[config.mk]
export PLATFORM = ihp-sg13g2
export DESIGN_NAME = cpu_seq
export DESIGN_NICKNAME = d
export VERILOG_FILES = /design/src/rtl/cpu_seq.sv
export SDC_FILE = /design/constraint.sdc
export NUM_CORES = 1
export LEC_CHECK = 0
export BUFFER_PORTS_ARGS = -buffer_cell sg13g2_buf_2
export CAP_MARGIN = 10
export CORE_MARGIN = 25
export CORE_UTILIZATION = 45
export DETAILED_ROUTE_END_ITERATION = 8
export HOLD_SLACK_MARGIN = 0.02
export PLACE_DENSITY = 0.87
export SETUP_SLACK_MARGIN = 0.3
export SYNTH_ARGS = -nofsm -noshare
export SYNTH_HDL_FRONTEND = slang
export SYNTH_SLANG_ARGS = --single-unit
[constraint.sdc]
create_clock -name i_clk -period 1.3 [get_ports i_clk]
set_input_delay 0.13 -clock i_clk [delete_from_list [all_inputs] [get_ports i_clk]]
set_output_delay 0.13 -clock i_clk [all_outputs]
set_load 0.02 [all_outputs]
[src/rtl/cpu_seq.sv]
// cpu_seq: multi-cycle FETCH/DECODE/MEM/WB sequencer that owns the shared RAM port.
// Optional macro CPU_SEQ_PERF_EN adds cycle and retired-instruction counters.
`default_nettype none

`ifndef RAM_NONE
`define RAM_NONE  2'b00
`endif
`ifndef RAM_READ
`define RAM_READ  2'b01
`endif
`ifndef RAM_WRITE
`define RAM_WRITE 2'b10
`endif

module cpu_seq #(
   parameter int TIMEOUT = 255,
   parameter int AW      = 32
) (
   input  logic          i_clk,
   input  logic          i_rst_n,
   input  logic [1:0]    i_ram_action,
   input  logic [AW-1:0] i_ram_addr,
   input  logic [AW-1:0] i_pc,
   input  logic          i_halt,
   input  logic          i_mem_ack,
   input  logic [31:0]   i_mem_rdata,
   output logic          o_mem_req,
   output logic          o_mem_we,
   output logic [AW-1:0] o_mem_addr,
   output logic [31:0]   o_inst_word,
   output logic [31:0]   o_ld_data,
   output logic          o_ir_load,
   output logic          o_pc_en,
   output logic          o_wb_en,
   output logic          o_halted,
   output logic          o_bus_err,
   output logic [2:0]    o_state
`ifdef CPU_SEQ_PERF_EN
   ,
   output logic [31:0]   o_cyc_cnt,
   output logic [31:0]   o_ins_cnt
`endif
);

   typedef enum logic [2:0] {
      S_IDLE   = 3'd0,
      S_FETCH  = 3'd1,
      S_DECODE = 3'd2,
      S_MEM    = 3'd3,
      S_WB     = 3'd4,
      S_HALT   = 3'd5,
      S_ERR    = 3'd6
   } state_t;

   localparam int TW = (TIMEOUT > 1) ? $clog2(TIMEOUT + 1) : 1;

   state_t          r_state;
   logic [TW-1:0]   r_to_cnt;
   logic [31:0]     r_inst_word;
   logic [31:0]     r_ld_data;
   logic            r_ir_load;
   logic            r_pc_en;
   logic            r_wb_en;
   logic            r_halted;
   logic            r_bus_err;

   logic            w_busy;
   logic            w_ram_rd;
   logic            w_ram_wr;
   logic            w_timeout;

   assign w_ram_rd  = (i_ram_action == `RAM_READ);
   assign w_ram_wr  = (i_ram_action == `RAM_WRITE);
   assign w_busy    = (r_state == S_FETCH) || (r_state == S_MEM);
   // Ack takes priority, so a late ack on the final allowed cycle still completes.
   assign w_timeout = (TIMEOUT != 0) && !i_mem_ack && (r_to_cnt == TW'(TIMEOUT - 1));

   assign o_mem_req   = w_busy;
   assign o_mem_we    = (r_state == S_MEM) && w_ram_wr;
   assign o_mem_addr  = (r_state == S_MEM)   ? i_ram_addr :
                        (r_state == S_FETCH) ? i_pc       : '0;
   assign o_inst_word = r_inst_word;
   assign o_ld_data   = r_ld_data;
   assign o_ir_load   = r_ir_load;
   assign o_pc_en     = r_pc_en;
   assign o_wb_en     = r_wb_en;
   assign o_halted    = r_halted;
   assign o_bus_err   = r_bus_err;
   assign o_state     = r_state;

   always_ff @(posedge i_clk or negedge i_rst_n) begin
      if (!i_rst_n) begin
         r_state     <= S_IDLE;
         r_to_cnt    <= '0;
         r_inst_word <= '0;
         r_ld_data   <= '0;
         r_ir_load   <= 1'b0;
         r_pc_en     <= 1'b0;
         r_wb_en     <= 1'b0;
         r_halted    <= 1'b0;
         r_bus_err   <= 1'b0;
      end else begin
         r_ir_load <= 1'b0;
         r_pc_en   <= 1'b0;
         r_wb_en   <= 1'b0;
         r_to_cnt  <= '0;
         case (r_state)
            S_IDLE: begin
               r_state <= S_FETCH;
            end
            S_FETCH: begin
               if (i_mem_ack) begin
                  r_inst_word <= i_mem_rdata;
                  r_ir_load   <= 1'b1;
                  r_state     <= S_DECODE;
               end else if (w_timeout) begin
                  r_bus_err <= 1'b1;
                  r_state   <= S_ERR;
               end else begin
                  r_to_cnt <= r_to_cnt + 1'b1;
               end
            end
            S_DECODE: begin
               // Reserved action code falls through here as a register-only op.
               if (w_ram_rd || w_ram_wr) begin
                  r_state <= S_MEM;
               end else begin
                  r_pc_en <= 1'b1;
                  r_wb_en <= 1'b1;
                  r_state <= S_WB;
               end
            end
            S_MEM: begin
               if (i_mem_ack) begin
                  if (w_ram_rd) begin
                     r_ld_data <= i_mem_rdata;
                  end
                  r_pc_en <= 1'b1;
                  r_wb_en <= !w_ram_wr;
                  r_state <= S_WB;
               end else if (w_timeout) begin
                  r_bus_err <= 1'b1;
                  r_state   <= S_ERR;
               end else begin
                  r_to_cnt <= r_to_cnt + 1'b1;
               end
            end
            S_WB: begin
               if (i_halt) begin
                  r_halted <= 1'b1;
                  r_state  <= S_HALT;
               end else begin
                  r_state <= S_FETCH;
               end
            end
            S_HALT: begin
               if (!i_halt) begin
                  r_halted <= 1'b0;
                  r_state  <= S_FETCH;
               end
            end
            S_ERR: begin
               r_state <= S_ERR;
            end
            default: begin
               r_state <= S_IDLE;
            end
         endcase
      end
   end

`ifdef CPU_SEQ_PERF_EN
   logic [31:0] r_cyc_cnt;
   logic [31:0] r_ins_cnt;

   always_ff @(posedge i_clk or negedge i_rst_n) begin
      if (!i_rst_n) begin
         r_cyc_cnt <= '0;
         r_ins_cnt <= '0;
      end else begin
         if ((r_state != S_IDLE) && (r_state != S_HALT) && (r_state != S_ERR)) begin
            r_cyc_cnt <= r_cyc_cnt + 32'd1;
         end
         if (r_pc_en) begin
            r_ins_cnt <= r_ins_cnt + 32'd1;
         end
      end
   end

   assign o_cyc_cnt = r_cyc_cnt;
   assign o_ins_cnt = r_ins_cnt;
`endif

endmodule

`default_nettype wire

---- After elaboration in Yosys (flattened, before gate mapping) ----
Index checks and enable logic that the tools add are counted.
storage, ports and cells
  flip-flop bits (word level) ............. 80
  input port bits ......................... 102
  output and inout bits ................... 106
  word-level logic and storage cells ...... 56
operators by class
  $add $sub $neg .......................... 1
  equal/unequal tests ..................... 11
  multiplexer cells ....................... 21
  bitwise logic cells ..................... 1
  reduce and logical (&&, ||, !) cells .... 13
operators with widths
  cell                   number
  $mux W32               2
  $mux W8                3
  $pmux W3 S7            1
  $mux W3                6
  $eq A3 B3 Y1 const B   3
  $reduce_and A3 Y1      3
  $add A8 B1 Y8 const B  1
  $eq A8 B8 Y1 const B   1
  $eq A3 B2 Y1 const B   2
  $mux W1                6
  $pmux W1 S2            3
  $ne A2 B2 Y1 const B   2
  $eq A3 B1 Y1 const B   1
  $logic_not A3 Y1       1
  $eq A2 B1 Y1 const B   1
  $eq A2 B2 Y1 const B   1
  $logic_and A1 B1 Y1    2
  $logic_not A1 Y1       2
  $logic_or A1 B1 Y1     2
  $reduce_and A2 Y1      1
  $reduce_bool A2 Y1     1
  $reduce_or A2 Y1       1
  $not A1 Y1             1

---- Logic depth before layout (Yosys ltp) ----
Gate-level depths: netlist of run 1.
  word-level depth ........................ 5
  gate-level depth with buffers ........... 5

---- Least setup slack after synthesis of run 1 ----
No wires, ideal clock.
  kind .................................... register to register
  start point ............................. register r_state[0] (netlist: o_state[0])
  end point ............................... register r_ld_data[0] (netlist: o_ld_data[0])
  library setup time ...................... 0.122 ns
  data arrival time ....................... 1.101 ns
  path slack .............................. 0.077 ns
  stages on the path, launching flop included .. 6
  path through ............................ dfrbpq_1 nand2b_1 buf_4 nor4_2 buf_8 mux2_1
on the way
  longest elaborated chain between the ends .. 2
ends and longest elaborated chain
  element                      line  RTL
  start, declared              57    state_t r_state;
  start signal, assigned       93    r_state <= S_IDLE;
  start signal, assigned       109   r_state <= S_FETCH;
  start signal, assigned       115   r_state <= S_DECODE;
  $eq A3 B2 Y1                 107   case (r_state)
  $reduce_and A3 Y1 (no line)  -
  end signal, assigned         136   r_ld_data <= i_mem_rdata;
  end, declared                60    logic [31:0] r_ld_data;
No other way between the ends.
A chain may end at the register's enable or synchronous reset.

---- Final worst setup path of run 1 ----
  start point ............................. register r_state[1] (netlist: o_state[1])
  end point ............................... output port o_mem_addr[8]
on the way
  longest elaborated chain between the ends .. 3
  elaborated cells between the ends (all ways) .. 4
  those cells by class .................... eq/ne (2); mux (2)
ends and longest elaborated chain
  element        line  RTL
  $eq A3 B1 Y1   81    (r_state == S_FETCH) ? i_pc : '0;
  $mux W32       81
  $mux W32 *     80    assign o_mem_addr = (r_state == S_MEM) ? i_ram_addr :
  end, declared  29    output logic [AW-1:0] o_mem_addr,
Every way passes the cells marked *; elsewhere a longest branch is shown, timed or not.

==> results of run 1 <==
-- final timing paths --
kind | to | slack [ns]
min in group asynchronous | o_inst_word[0] | 0.42
max in group asynchronous | o_inst_word[4] | 0.45
hold reg to reg | o_bus_err | 0.29
setup reg to reg | o_ld_data[23] | 0.13
hold / removal | r_to_cnt[6] | 0.06
setup / recovery | o_mem_addr[8] | 0.08
-- power groups by stage --
stage	Clock [mW]	Sequential [mW]	Combinational (mW)
after floorplan	0	5.68	1.65
after CTS	1.73	5.15	4.95
after detailed placement	0	5.20	3.88
final	1.71	5.18	5.57
after global placement	0	5.16	3.78
after global routing	1.85	5.27	5.86
-- worst max-delay path, cell delays in order, from the launching register on --
cell and delay (ns):
dfrbpq_2 0.22, inv_4 0.07, buf_2 0.13, nand2_1 0.12, a21oi_2 0.10, buf_2 0.12
-- final cells by class --
type                            count  area, um2
Fill cell                         480       2980
Multi-Input combinational cell    221       2730
Inverter                            6       43.5
Clock buffer                       31        494
Timing Repair Buffer              313       3990
Sequential cell                    80       3930
-- metal layers --
layer | track usage | wire length (um) | vias to the layer above
Metal3 | 0.145 | 9410 | 189
Metal4 | 0.000464 | 1130 | 0
Metal2 | 0.244 | 11800 | 1758
Metal5 | 0 | 0 | -
Metal1 | - | - | 1819
-- sequential cells by signal, indices dropped and copies added, names as in the netlist --
name / flops
o_bus_err: 1
o_ld_data: 32
o_wb_en: 1
o_pc_en: 1
o_state: 3
o_ir_load: 1
o_inst_word: 32
r_to_cnt: 8
o_halted: 1
-- metrics by stage --
step                      total power, mW  area (um2)  hold WS, ns
after CTS                            11.8       10700       0.0426
after detailed placement             9.08        8770        0.277
after global placement               8.94        8770        0.276
final                                12.5       11200       0.0631
after floorplan                      7.32        6720        0.225
after global routing                 13.0       11200       0.0392
-- logic make-up (layout without fill, tap and decap cells) --
group / Yosys count / in the layout / synth area share
xor+xnor: 5 / 5 / 0.0109
flops: 80 / 80 / 0.587
mux: 65 / 65 / 0.177
simple gates: 107 / 107 / 0.129
compound gates: 44 / 44 / 0.0614
buf+inv: 25 / 350 / 0.0348
-- synthesized netlist by cell type, drive strengths merged, types with 2 or more instances --
cell type  instances  area, um2
buf               19        200
dfrbpq            80       3920
nand3              9       81.6
mux2              65       1180
inv                6       32.7
nor2b              4       36.3
nor2              11       79.8
xor2               4       58.1
o21ai              6       54.4
nand2b             3       27.2
nor3               3       34.5
and4               2       29.0
nand2             70        508
a21oi             35        318
-- timing repair --
action | in CTS | in global routing
endpoints found under the setup margin | 103 | 109
gates resized for setup | 98 | 52
hold endpoints to repair | 66 | 1
setup buffers | 16 | 4
hold buffers | 34 | 1
pin swaps | 4 | 18
==> report_table.html, run 1 <==
<table>
<tr><th>Metric</th><th>Value</th></tr>
<tr><th colspan="2">Route</th></tr>
<tr><td>Final routed DRC violation total</td><td>0</td></tr>
<tr><td>First-pass iteration count of the detailed router</td><td>4</td></tr>
<tr><td>1st-iter DRT viols</td><td>242</td></tr>
<tr><td>Post-detailed-route wirelength per cell</td><td>34.3 um</td></tr>
<tr><td>WL final</td><td>22,300 um</td></tr>
<tr><td>Overall via count from detail_route</td><td>3,766</td></tr>
<tr><td>Via density per instance</td><td>5.78</td></tr>
<tr><td>Routed Antenna Nets</td><td>0</td></tr>
<tr><th colspan="2">Power and ir drop</th></tr>
<tr><td>Peak supply drop</td><td>19.6 mV</td></tr>
<tr><td>Portion of total power attributed to sequential cells</td><td>0.416</td></tr>
<tr><td>Switching power</td><td>3.75 mW</td></tr>
<tr><td>Clock network power share</td><td>0.137</td></tr>
<tr><td>Static leakage</td><td>324 nW</td></tr>
<tr><td>Internal power</td><td>8.71 mW</td></tr>
<tr><td>Switching power as a share of total power</td><td>0.301</td></tr>
<tr><td>Total power divided by cell area</td><td>1110 nW/um2</td></tr>
<tr><td>Power share of the combinational group</td><td>0.447</td></tr>
<tr><th colspan="2">Clocking</th></tr>
<tr><td>Maximum count of clock buffers along a single path</td><td>2</td></tr>
<tr><td>CTS H-Tree Depth</td><td>4</td></tr>
<tr><td>CTS Buf Count</td><td>17</td></tr>
<tr><td>Clock sink count</td><td>80</td></tr>
<tr><td>Clock tree from TritonCTS</td><td>built</td></tr>
<tr><td>Clock insertion delay at the later pin of the skew report</td><td>0.33 ns</td></tr>
<tr><td>Library cell used as clock root buffer</td><td>buf_4</td></tr>
<tr><td>Clock-pin slew on the worst setup and hold paths</td><td>0.04 ns</td></tr>
<tr><th colspan="2">Place</th></tr>
<tr><td>GPL Wtd Cong</td><td>0.621</td></tr>
<tr><td>DP Cell Count</td><td>565</td></tr>
<tr><td>HPWL reported at the end of detailed placement</td><td>15,300 um</td></tr>
<tr><td>Worst slack at placement</td><td>0.124 ns</td></tr>
<tr><td>Count of buffers inserted at the top-level ports</td><td>207</td></tr>
<tr><th colspan="2">Global routing</th></tr>
<tr><td>Antenna violations before repair</td><td>0</td></tr>
<tr><td>Total global routing track utilization</td><td>0.0947</td></tr>
<tr><td>Wire length of the first global-routing pass</td><td>30,000 um</td></tr>
<tr><td>Vias in the first global route</td><td>3,707</td></tr>
<tr><td>Maximum number of pins on one net before global-route repair</td><td>17</td></tr>
<tr><td>Total grt overflow</td><td>0</td></tr>
<tr><th colspan="2">Timing</th></tr>
<tr><td>Slew Limit Headroom</td><td>0.905</td></tr>
<tr><td>Max frequency</td><td>0.819 GHz</td></tr>
<tr><td>Sum of negative setup slack</td><td>0 ns</td></tr>
<tr><td>Pins over their fanout limit</td><td>1</td></tr>
<tr><td>Number of hold violations in the final report</td><td>0</td></tr>
<tr><td>Final Critical Period</td><td>1.22 ns</td></tr>
<tr><td>Unrepaired setup endpoints after global routing</td><td>true</td></tr>
<tr><td>Clock Skews</td><td>0.00466 ns</td></tr>
<tr><td>Fin. max-slew vios</td><td>0</td></tr>
<tr><td>Final critical-path share of the clock period</td><td>0.939</td></tr>
<tr><td>Final worst setup slack</td><td>0.0789 ns</td></tr>
<tr><td>Final-report setup violation count</td><td>0</td></tr>
<tr><td>Least-Margin Pin Slew</td><td>0.239 ns</td></tr>
<tr><th colspan="2">Floorplan</th></tr>
<tr><td>Number of rows in the core area</td><td>31</td></tr>
<tr><td>Initial core utilization</td><td>0.471</td></tr>
<tr><td>Area of the die</td><td>29,500 um2</td></tr>
<tr><td>Die X-Extent</td><td>172 um</td></tr>
<tr><td>I/O pin count</td><td>208</td></tr>
<tr><td>Total number of tap cells</td><td>0</td></tr>
<tr><td>Core Area</td><td>14,200 um2</td></tr>
<tr><td>Floorplan die height</td><td>172 um</td></tr>
<tr><th colspan="2">Hold path</th></tr>
<tr><td>Worst min-delay path category</td><td>input pin to register</td></tr>
<tr><td>Min-Delay Startpoint</td><td>i_mem_ack</td></tr>
<tr><td>Worst Hold Depth</td><td>4</td></tr>
<tr><th colspan="2">Yosys</th></tr>
<tr><td>Cell area after synthesis</td><td>6680 um2</td></tr>
<tr><td>Sequential element share of the synthesized area</td><td>0.587</td></tr>
<tr><td>FF+latch count, synth</td><td>80</td></tr>
<tr><td>Net Count, Synth</td><td>428</td></tr>
<tr><td>Post-Synthesis Cells</td><td>326</td></tr>
<tr><td>Synth Area per Inst</td><td>20.5 um2</td></tr>
<tr><td>Yosys warnings</td><td>1</td></tr>
<tr><td>Primary FF master, synth</td><td>dfrbpq_1</td></tr>
<tr><td>Post-synth cell types</td><td>27</td></tr>
<tr><th colspan="2">Run status</th></tr>
<tr><td>Failing checks</td><td>max-fanout violations</td></tr>
<tr><td>Status</td><td>complete, but fails checks</td></tr>
<tr><th colspan="2">Flow run</th></tr>
<tr><td>Number of max-cap violations</td><td>0</td></tr>
<tr><th colspan="2">Critical path</th></tr>
<tr><td>Critical path start-end classification</td><td>register to output port</td></tr>
<tr><td>Kind of end point of the critical path</td><td>output port</td></tr>
<tr><td>CP Data Arrival Time</td><td>1.09 ns</td></tr>
<tr><td>Startpoint of the most critical setup path</td><td>o_state[1]</td></tr>
<tr><td>Highest fanout seen on the critical path</td><td>8</td></tr>
<tr><td>Worst setup SP type</td><td>register</td></tr>
<tr><td>Cells on worst reg2reg path</td><td>7</td></tr>
<tr><td>Worst r2r src</td><td>o_state[2]</td></tr>
<tr><td>Data required, critical path</td><td>1.17 ns</td></tr>
<tr><th colspan="2">Finish</th></tr>
<tr><td>Highest-count cells in the layout ignoring fill and taps</td><td>202 x buf_2, 75 x dfrbpq_1, 65 x mux2_1</td></tr>
<tr><td>Final net count</td><td>741</td></tr>
<tr><td>Leading cell type in the layout, fill and taps excluded</td><td>buf_2</td></tr>
<tr><td>Area overhead of the layout relative to synthesis</td><td>67.6%</td></tr>
<tr><td>Final std cells w/o fill</td><td>651</td></tr>
<tr><td>Ratio of cells with drive above 1 in the final layout</td><td>0.488</td></tr>
<tr><td>Number of diodes</td><td>0</td></tr>
<tr><td>Core occupancy in the finished layout</td><td>0.790</td></tr>
</table>
Power figures use the tool's default switching activity.
==> run 2, diff against run 1 <==
Settings changed: CORE_ASPECT_RATIO set to 0.75.
==> run 2 against run 1 <==
The flow still finishes with violations (max-fanout violations). Sequential share of layout area is 0.54 points higher. Global-route usage is 0.30 points lower. Setup slack worse by 0.045 ns. Sequential cell count stayed put. Clock power is 63% higher. Routed wire length is 3.8% higher. Final cell count is 5.7% lower. Die area is 0.43% higher. Critical path type unchanged.
==> report_table.html, run 2 (synthesis results as in run 1) <==
<table>
<tr><th>Metric</th><th>Value</th></tr>
<tr><th colspan="2">Floorplan</th></tr>
<tr><td>Area of the die</td><td>29,600 um2 (+0.43%)</td></tr>
<tr><td>I/O pin count</td><td>208 (unchanged)</td></tr>
<tr><td>Number of rows in the core area</td><td>27 (-13%)</td></tr>
<tr><td>Die X-Extent</td><td>191 um (+11%)</td></tr>
<tr><td>Initial core utilization</td><td>0.467 (-0.00430)</td></tr>
<tr><td>Total number of tap cells</td><td>0 (unchanged)</td></tr>
<tr><td>Core Area</td><td>14,300 um2 (+0.92%)</td></tr>
<tr><td>Floorplan die height</td><td>155 um (-9.5%)</td></tr>
<tr><th colspan="2">Hold path</th></tr>
<tr><td>Worst min-delay path category</td><td>input pin to async pin</td></tr>
<tr><th colspan="2">Timing</th></tr>
<tr><td>Final Critical Period</td><td>1.27 ns (+0.0446 ns)</td></tr>
<tr><td>Final worst setup slack</td><td>0.0343 ns (-0.0446 ns)</td></tr>
<tr><td>Clock Skews</td><td>0.00634 ns (+0.00169 ns)</td></tr>
<tr><td>Pins over their fanout limit</td><td>1 (unchanged)</td></tr>
<tr><td>Unrepaired setup endpoints after global routing</td><td>true</td></tr>
<tr><td>Slew Limit Headroom</td><td>0.903 (-0.00121)</td></tr>
<tr><td>Final-report setup violation count</td><td>0 (unchanged)</td></tr>
<tr><td>Sum of negative setup slack</td><td>0 ns (unchanged)</td></tr>
<tr><td>Final critical-path share of the clock period</td><td>0.974 (+0.0343)</td></tr>
<tr><td>Fin. max-slew vios</td><td>0 (unchanged)</td></tr>
<tr><td>Least-Margin Pin Slew</td><td>0.242 ns (+0.00304 ns)</td></tr>
<tr><td>Max frequency</td><td>0.790 GHz (-3.5%)</td></tr>
<tr><td>Number of hold violations in the final report</td><td>0 (unchanged)</td></tr>
<tr><th colspan="2">Clocking</th></tr>
<tr><td>Library cell used as clock root buffer</td><td>buf_8</td></tr>
<tr><td>Clock tree from TritonCTS</td><td>built</td></tr>
<tr><td>Clock insertion delay at the later pin of the skew report</td><td>0.29 ns (-0.04 ns)</td></tr>
<tr><td>Clock sink count</td><td>80 (unchanged)</td></tr>
<tr><td>CTS H-Tree Depth</td><td>4 (unchanged)</td></tr>
<tr><td>Clock-pin slew on the worst setup and hold paths</td><td>0.03 ns (about the same)</td></tr>
<tr><td>CTS Buf Count</td><td>17 (unchanged)</td></tr>
<tr><td>Maximum count of clock buffers along a single path</td><td>2 (unchanged)</td></tr>
<tr><th colspan="2">Global routing</th></tr>
<tr><td>Wire length of the first global-routing pass</td><td>29,400 um (-2.1%)</td></tr>
<tr><td>Vias in the first global route</td><td>3,670 (-1.0%)</td></tr>
<tr><td>Antenna violations before repair</td><td>0 (unchanged)</td></tr>
<tr><td>Total global routing track utilization</td><td>0.0917 (-0.00305)</td></tr>
<tr><td>Maximum number of pins on one net before global-route repair</td><td>17 (unchanged)</td></tr>
<tr><td>Total grt overflow</td><td>0 (unchanged)</td></tr>
<tr><th colspan="2">Route</th></tr>
<tr><td>Via density per instance</td><td>6.00 (+3.7%)</td></tr>
<tr><td>WL final</td><td>23,200 um (+3.8%)</td></tr>
<tr><td>Final routed DRC violation total</td><td>0 (unchanged)</td></tr>
<tr><td>Overall via count from detail_route</td><td>3,683 (-2.2%)</td></tr>
<tr><td>Routed length on Metal3</td><td>8340 um (-11%)</td></tr>
<tr><td>Routed Antenna Nets</td><td>0 (unchanged)</td></tr>
<tr><td>First-pass iteration count of the detailed router</td><td>4 (unchanged)</td></tr>
<tr><td>Metal4 wire length</td><td>929 um (-18%)</td></tr>
<tr><td>1st-iter DRT viols</td><td>316 (+31%)</td></tr>
<tr><td>Routed Metal2 length</td><td>13,900 um (+18%)</td></tr>
<tr><td>Post-detailed-route wirelength per cell</td><td>37.7 um (+10%)</td></tr>
<tr><th colspan="2">Finish</th></tr>
<tr><td>Final std cells w/o fill</td><td>614 (-5.7%)</td></tr>
<tr><td>Final net count</td><td>704 (-5.0%)</td></tr>
<tr><td>Ratio of cells with drive above 1 in the final layout</td><td>0.521 (+0.0327)</td></tr>
<tr><td>Number of diodes</td><td>0 (unchanged)</td></tr>
<tr><td>Leading cell type in the layout, fill and taps excluded</td><td>buf_2</td></tr>
<tr><td>Post-route design area</td><td>11,000 um2 (-1.6%)</td></tr>
<tr><td>Area overhead of the layout relative to synthesis</td><td>64.9%</td></tr>
<tr><td>Highest-count cells in the layout ignoring fill and taps</td><td>193 x buf_2, 77 x dfrbpq_1, 65 x mux2_1</td></tr>
<tr><th colspan="2">Critical path</th></tr>
<tr><td>Kind of end point of the critical path</td><td>output port</td></tr>
<tr><td>Worst r2r src</td><td>o_state[1]</td></tr>
<tr><td>Highest fanout seen on the critical path</td><td>6 (-2)</td></tr>
<tr><td>Cells on worst reg2reg path</td><td>7 (unchanged)</td></tr>
<tr><td>Startpoint of the most critical setup path</td><td>o_state[1]</td></tr>
<tr><td>Critical path start-end classification</td><td>register to output port</td></tr>
<tr><td>R2R Path End</td><td>o_ld_data[27]</td></tr>
<tr><td>Setup crit end</td><td>o_mem_addr[0]</td></tr>
<tr><td>Worst setup SP type</td><td>register</td></tr>
<tr><td>Worst-case register-to-register setup slack</td><td>0.10 ns (-0.03 ns)</td></tr>
<tr><td>CP Data Arrival Time</td><td>1.14 ns (+0.05 ns)</td></tr>
<tr><td>Data required, critical path</td><td>1.17 ns (about the same)</td></tr>
<tr><th colspan="2">Place</th></tr>
<tr><td>Count of buffers inserted at the top-level ports</td><td>207 (unchanged)</td></tr>
<tr><td>DP Cell Count</td><td>557 (-1.4%)</td></tr>
<tr><td>Placed instance area</td><td>8720 um2 (-0.50%)</td></tr>
<tr><td>HPWL reported at the end of detailed placement</td><td>15,800 um (+3.7%)</td></tr>
<tr><td>GPL Wtd Cong</td><td>0.576 (-7.2%)</td></tr>
<tr><td>Worst slack at placement</td><td>0.107 ns (-0.0169 ns)</td></tr>
<tr><th colspan="2">Power and ir drop</th></tr>
<tr><td>Portion of total power attributed to sequential cells</td><td>0.379 (-0.037)</td></tr>
<tr><td>Internal power</td><td>9.70 mW (+11%)</td></tr>
<tr><td>Total power divided by cell area</td><td>1250 nW/um2 (+12%)</td></tr>
<tr><td>Switching power</td><td>4.04 mW (+7.6%)</td></tr>
<tr><td>Clock network power share</td><td>0.203 (+0.066)</td></tr>
<tr><td>Switching power as a share of total power</td><td>0.294 (-0.00720)</td></tr>
<tr><td>Static leakage</td><td>339 nW (+4.6%)</td></tr>
<tr><td>Power share of the combinational group</td><td>0.418 (-0.029)</td></tr>
<tr><td>Peak supply drop</td><td>9.73 mV (-50%)</td></tr>
<tr><th colspan="2">Run status</th></tr>
<tr><td>Failing checks</td><td>max-fanout violations</td></tr>
<tr><td>Status</td><td>complete, but fails checks</td></tr>
<tr><th colspan="2">Flow run</th></tr>
<tr><td>Number of max-cap violations</td><td>0 (unchanged)</td></tr>
</table>
[run 2: cell types whose count changed in the layout (fill, tap and decap cells not counted), moves of 3 or more]
cell           delta
nand2_2           +3
nand2_1           -3
buf_2             -9
buf_16           +10
buf_1             -6
dlygate4sd3_1    -30
[run 2: how the worst min path moves through the flow]
| stage | slack [ns] | endpoint | start |
|---|---|---|---|
| after floorplan | 0.22 | o_halted | i_halt |
| after global placement | 0.28 | o_bus_err | o_bus_err |
| after detailed placement | 0.28 | o_bus_err | o_bus_err |
| after CTS | 0.02 | o_ld_data[26] | i_mem_rdata[26] |
| after global routing | 0.02 | o_ld_data[11] | i_rst_n |
| final | 0.03 | o_ld_data[11] | i_rst_n |
[run 2: cell type report]
type / count / area [um2]
clock buffer: 31 / 851
timing repair buffer: 276 / 3430
multi-input combinational: 221 / 2760
inverter: 6 / 50.8
sequential: 80 / 3920
fill: 523 / 3290
[run 2: what timing repair did]
item | in CTS | in global routing
hold buffers | 3 | 2
endpoints found under the hold margin | 5 | 2
pin swaps | 3 | 13
gates resized for setup | 93 | 67
setup buffers | 15 | 6
endpoints found under the setup margin | 98 | 107
[run 2: stage by stage]
stage | hold WS (ns) | power [mW] | util
floorplan | 0.225 | 7.32 | -
global placement | 0.278 | 8.97 | 0.609
detailed placement | 0.281 | 9.10 | 0.610
CTS | 0.0204 | 12.8 | 0.726
global route | 0.0196 | 14.2 | 0.770
finish | 0.0310 | 13.7 | 0.770
[run 2: metal layers]
layer | up-vias | global-route usage | part of all wire
Metal5 | - | 0 | 0.00013
Metal2 | 1804 | 0.254 | 0.60
Metal1 | 1745 | - | -
Metal3 | 132 | 0.126 | 0.36
Metal4 | 2 | 0.00335 | 0.040
[run 2: power groups by stage]
stage | Combinational (mW) | Clock, mW | Sequential, mW
after floorplan | 1.65 | 0 | 5.68
after global placement | 3.80 | 0 | 5.17
after detailed placement | 3.89 | 0 | 5.21
after CTS | 4.80 | 2.80 | 5.18
after global routing | 6.00 | 2.90 | 5.30
final | 5.74 | 2.79 | 5.21
[run 2: worst max-delay path, cell delays in order, from the launching register on]
cell and delay, ns:
dfrbpq_2 0.25, buf_8 0.10, buf_2 0.12, nand2_1 0.13
a21oi_2 0.13, buf_8 0.11
==> run 3, diff against run 2 <==
Settings changed: ABC_AREA set to 1.
==> run 3 against run 2 <==
The run ends with max-fanout violations, negative setup slack unresolved. Combinational power down 18%. Core utilization up 1.5 points. Register-to-register slack worse by 0.03 ns. Clock skew about the same. Critical endpoint is now o_mem_req.
==> report_table.html, run 3 <==
<table>
<tr><th>Metric</th><th>Value</th></tr>
<tr><th colspan="2">Timing</th></tr>
<tr><td>Fin. max-slew vios</td><td>0 (unchanged)</td></tr>
<tr><td>Unrepaired setup endpoints after global routing</td><td>true</td></tr>
<tr><td>Clock Skews</td><td>0.00614 ns (-0.000206 ns)</td></tr>
<tr><td>Max frequency</td><td>0.751 GHz (-5.0%)</td></tr>
<tr><td>Slew Limit Headroom</td><td>0.911 (+0.00719)</td></tr>
<tr><td>Number of hold violations in the final report</td><td>0 (unchanged)</td></tr>
<tr><td>Pins over their fanout limit</td><td>1 (unchanged)</td></tr>
<tr><td>Final-report setup violation count</td><td>2 (+2)</td></tr>
<tr><td>Worst hold margin</td><td>0.0304 ns (-0.000566 ns)</td></tr>
<tr><td>Sum of negative setup slack</td><td>-0.0397 ns (-0.0397 ns)</td></tr>
<tr><td>Final critical-path share of the clock period</td><td>1.02 (+0.0509)</td></tr>
<tr><td>Final Critical Period</td><td>1.33 ns (+0.0662 ns)</td></tr>
<tr><td>Final worst setup slack</td><td>-0.0319 ns (-0.0662 ns)</td></tr>
<tr><td>Least-Margin Pin Slew</td><td>0.224 ns (-0.0180 ns)</td></tr>
<tr><th colspan="2">Finish</th></tr>
<tr><td>Final std cells w/o fill</td><td>745 (+21%)</td></tr>
<tr><td>Number of diodes</td><td>0 (unchanged)</td></tr>
<tr><td>Area overhead of the layout relative to synthesis</td><td>67.5%</td></tr>
<tr><td>Final net count</td><td>834 (+18%)</td></tr>
<tr><td>Ratio of cells with drive above 1 in the final layout</td><td>0.423 (-0.0984)</td></tr>
<tr><td>Fillers</td><td>503 (-3.8%)</td></tr>
<tr><td>Highest-count cells in the layout ignoring fill and taps</td><td>216 x buf_2, 101 x o21ai_1, 86 x nand2_1</td></tr>
<tr><td>Leading cell type in the layout, fill and taps excluded</td><td>buf_2</td></tr>
<tr><th colspan="2">Yosys</th></tr>
<tr><td>FF+latch count, synth</td><td>80 (unchanged)</td></tr>
<tr><td>Post-synth cell types</td><td>20 (-26%)</td></tr>
<tr><td>Cell area after synthesis</td><td>6710 um2 (+0.43%)</td></tr>
<tr><td>Net Count, Synth</td><td>536 (+25%)</td></tr>
<tr><td>Synth Area per Inst</td><td>15.5 um2 (-25%)</td></tr>
<tr><td>Primary FF master, synth</td><td>dfrbpq_1</td></tr>
<tr><td>Cell types occupying the most area after synthesis</td><td>dfrbpq_1 58%, o21ai_1 14%, nand2_1 12%</td></tr>
<tr><td>Most repeated cell in the gate-level netlist after synthesis</td><td>nand2_1</td></tr>
<tr><td>Largest area contributor in the synthesized netlist</td><td>dfrbpq_1</td></tr>
<tr><td>Post-Synthesis Cells</td><td>434 (+33%)</td></tr>
<tr><td>Share of the synthesized area in the top cell type</td><td>0.584 (-0.00254)</td></tr>
<tr><td>Sequential element share of the synthesized area</td><td>0.584 (-0.00254)</td></tr>
<tr><td>Yosys warnings</td><td>1 (unchanged)</td></tr>
<tr><td>Commonest cells post-synth</td><td>111 x nand2_1, 101 x o21ai_1, 80 x dfrbpq_1</td></tr>
<tr><th colspan="2">Floorplan</th></tr>
<tr><td>Initial core utilization</td><td>0.469 (+0.00203)</td></tr>
<tr><td>Floorplan die height</td><td>156 um (+0.15%)</td></tr>
<tr><td>Die X-Extent</td><td>191 um (+0.16%)</td></tr>
<tr><td>Area of the die</td><td>29,700 um2 (+0.31%)</td></tr>
<tr><td>Total number of tap cells</td><td>0 (unchanged)</td></tr>
<tr><td>Core Area</td><td>14,300 um2 (unchanged)</td></tr>
<tr><td>Number of rows in the core area</td><td>27 (unchanged)</td></tr>
<tr><td>I/O pin count</td><td>208 (unchanged)</td></tr>
<tr><th colspan="2">Place</th></tr>
<tr><td>DP Cell Count</td><td>669 (+20%)</td></tr>
<tr><td>GPL Wtd Cong</td><td>0.639 (+11%)</td></tr>
<tr><td>Count of buffers inserted at the top-level ports</td><td>207 (unchanged)</td></tr>
<tr><td>HPWL reported at the end of detailed placement</td><td>16,200 um (+2.2%)</td></tr>
<tr><th colspan="2">Global routing</th></tr>
<tr><td>Maximum number of pins on one net before global-route repair</td><td>17 (unchanged)</td></tr>
<tr><td>Total global routing track utilization</td><td>0.0915 (-0.000207)</td></tr>
<tr><td>Antenna violations before repair</td><td>0 (unchanged)</td></tr>
<tr><td>Vias in the first global route</td><td>4,080 (+11%)</td></tr>
<tr><td>Total grt overflow</td><td>0 (unchanged)</td></tr>
<tr><td>Wire length of the first global-routing pass</td><td>30,300 um (+3.0%)</td></tr>
<tr><th colspan="2">Critical path</th></tr>
<tr><td>Worst-case register-to-register setup slack</td><td>0.07 ns (-0.03 ns)</td></tr>
<tr><td>Critical path start-end classification</td><td>register to output port</td></tr>
<tr><td>Worst setup SP type</td><td>register</td></tr>
<tr><td>Worst r2r src</td><td>o_state[0]</td></tr>
<tr><td>Cells on worst reg2reg path</td><td>11 (+4)</td></tr>
<tr><td>Data required, critical path</td><td>1.17 ns (about the same)</td></tr>
<tr><td>Startpoint of the most critical setup path</td><td>o_state[0]</td></tr>
<tr><td>Setup crit end</td><td>o_mem_req</td></tr>
<tr><td>Kind of end point of the critical path</td><td>output port</td></tr>
<tr><td>Highest fanout seen on the critical path</td><td>3 (-3)</td></tr>
<tr><td>R2R Path End</td><td>o_ld_data[30]</td></tr>
<tr><td>CP Data Arrival Time</td><td>1.20 ns (+0.06 ns)</td></tr>
<tr><th colspan="2">Clocking</th></tr>
<tr><td>Clock tree from TritonCTS</td><td>built</td></tr>
<tr><td>Clock-pin slew on the worst setup and hold paths</td><td>0.03 ns (about the same)</td></tr>
<tr><td>Library cell used as clock root buffer</td><td>buf_8</td></tr>
<tr><td>Clock insertion delay at the later pin of the skew report</td><td>0.29 ns (about the same)</td></tr>
<tr><td>CTS Buf Count</td><td>17 (unchanged)</td></tr>
<tr><td>Maximum count of clock buffers along a single path</td><td>2 (unchanged)</td></tr>
<tr><td>Clock sink count</td><td>80 (unchanged)</td></tr>
<tr><td>CTS H-Tree Depth</td><td>4 (unchanged)</td></tr>
<tr><th colspan="2">Route</th></tr>
<tr><td>1st-iter DRT viols</td><td>320 (+1.3%)</td></tr>
<tr><td>Via density per instance</td><td>5.65 (-5.8%)</td></tr>
<tr><td>Routed Metal2 length</td><td>12,200 um (-12%)</td></tr>
<tr><td>Overall via count from detail_route</td><td>4,210 (+14%)</td></tr>
<tr><td>First-pass iteration count of the detailed router</td><td>4 (unchanged)</td></tr>
<tr><td>WL final</td><td>23,000 um (-0.45%)</td></tr>
<tr><td>Final routed DRC violation total</td><td>0 (unchanged)</td></tr>
<tr><td>Routed Antenna Nets</td><td>0 (unchanged)</td></tr>
<tr><td>Routed length on Metal3</td><td>9580 um (+15%)</td></tr>
<tr><td>Metal4 wire length</td><td>1240 um (+34%)</td></tr>
<tr><td>Post-detailed-route wirelength per cell</td><td>30.9 um (-18%)</td></tr>
<tr><th colspan="2">Power and ir drop</th></tr>
<tr><td>Peak supply drop</td><td>7.53 mV (-23%)</td></tr>
<tr><td>Total power divided by cell area</td><td>1120 nW/um2 (-10%)</td></tr>
<tr><td>Static leakage</td><td>324 nW (-4.4%)</td></tr>
<tr><th colspan="2">Run status</th></tr>
<tr><td>Status</td><td>complete, but fails checks</td></tr>
<tr><td>Failing checks</td><td>max-fanout violations, negative setup slack</td></tr>
<tr><th colspan="2">Flow run</th></tr>
<tr><td>Number of max-cap violations</td><td>0 (unchanged)</td></tr>
<tr><th colspan="2">Hold path</th></tr>
<tr><td>Worst min-delay path category</td><td>input pin to register</td></tr>
</table>
run 3: cell count changes in the layout (fill, tap and decap cells not counted), sizes merged, moves of 3 or more:
cell / before / now
xnor2: 1 / 4
mux2: 65 / 0
inv: 6 / 75
nand2: 70 / 113
o21ai: 6 / 101
nand3: 9 / 2
a21oi: 35 / 0
buf: 302 / 327
nor2: 11 / 19
nor2b: 4 / 9
run 3: logic make-up (layout without fill, tap and decap cells):
| kind of cell | Yosys count | count (layout) | share of synthesized area |
|---|---|---|---|
| xor gates and xnor gates | 6 | 6 | 0.0130 |
| and+or+nand+nor | 151 | 151 | 0.173 |
| DFF | 80 | 80 | 0.584 |
| buffers and inverters | 96 | 407 | 0.0933 |
| AOI/OAI and AO/OA | 101 | 101 | 0.137 |
run 3: through the flow:
stage | util | power [mW] | setup slack, ns | instance area (um2)
after floorplan | - | 6.78 | 0.283 | 6720
after global placement | 0.612 | 8.36 | 0.205 | 8750
after detailed placement | 0.613 | 8.50 | 0.0896 | 8760
after CTS | 0.707 | 11.8 | 0.0283 | 10100
after global routing | 0.785 | 13.1 | -0.0976 | 11200
final | 0.785 | 12.6 | -0.0319 | 11200
run 3: final cells by class:
type	instances	area [um2]	share of cell area
Sequential cell	80	3920	0.349
Timing Repair Buffer	300	3750	0.334
Multi-Input combinational cell	258	2280	0.203
Clock buffer	32	858	0.0764
Inverter	75	426	0.0380
run 3: repair_timing:
action | in CTS | in global routing
resized for setup | 52 | 104
setup buffers | 27 | 12
cloned | 0 | 0
hold buffers | 2 | 3
endpoints found under the hold margin | 2 | 4
pin swaps | 6 | 21
endpoints found under the setup margin | 95 | 111
run 3: per-layer routing:
metal / global-route usage / part of all wire / vias up
Metal5: 0 / 0.000087 / -
Metal4: 0.00379 / 0.054 / 2
Metal3: 0.140 / 0.42 / 176
Metal2: 0.233 / 0.53 / 2009
Metal1: - / - / 2023
run 3: power by group:
part | total (mW) | switching, mW | internal, mW
Sequential | 5.08 | 0.413 | 4.67
Clock | 2.81 | 0.840 | 1.97
Combinational | 4.73 | 2.54 | 2.18
run 3: worst min path at each step:
stage	endpoint	cells after the start	slack, ns	from
2_1_floorplan	o_bus_err	0	0.23	i_rst_n
4_1_cts	o_inst_word[4]	3	0.02	i_mem_rdata[4]
6_report	o_ld_data[20]	3	0.03	i_mem_rdata[20]
5_1_grt	o_inst_word[5]	3	0.02	i_mem_rdata[5]
3_5_place_dp	o_inst_word[4]	2	0.28	o_inst_word[4]
3_3_place_gp	o_bus_err	1	0.28	o_bus_err
run 3: worst max-delay path, cell delays in order, from the launching register on:
cell and delay [ns]:
dfrbpq_2 0.21, inv_4 0.03, nor2_2 0.07, buf_1 0.09, buf_1 0.07, buf_1 0.07, buf_1 0.06, buf_1 0.06
buf_1 0.07, buf_2 0.10, buf_8 0.08
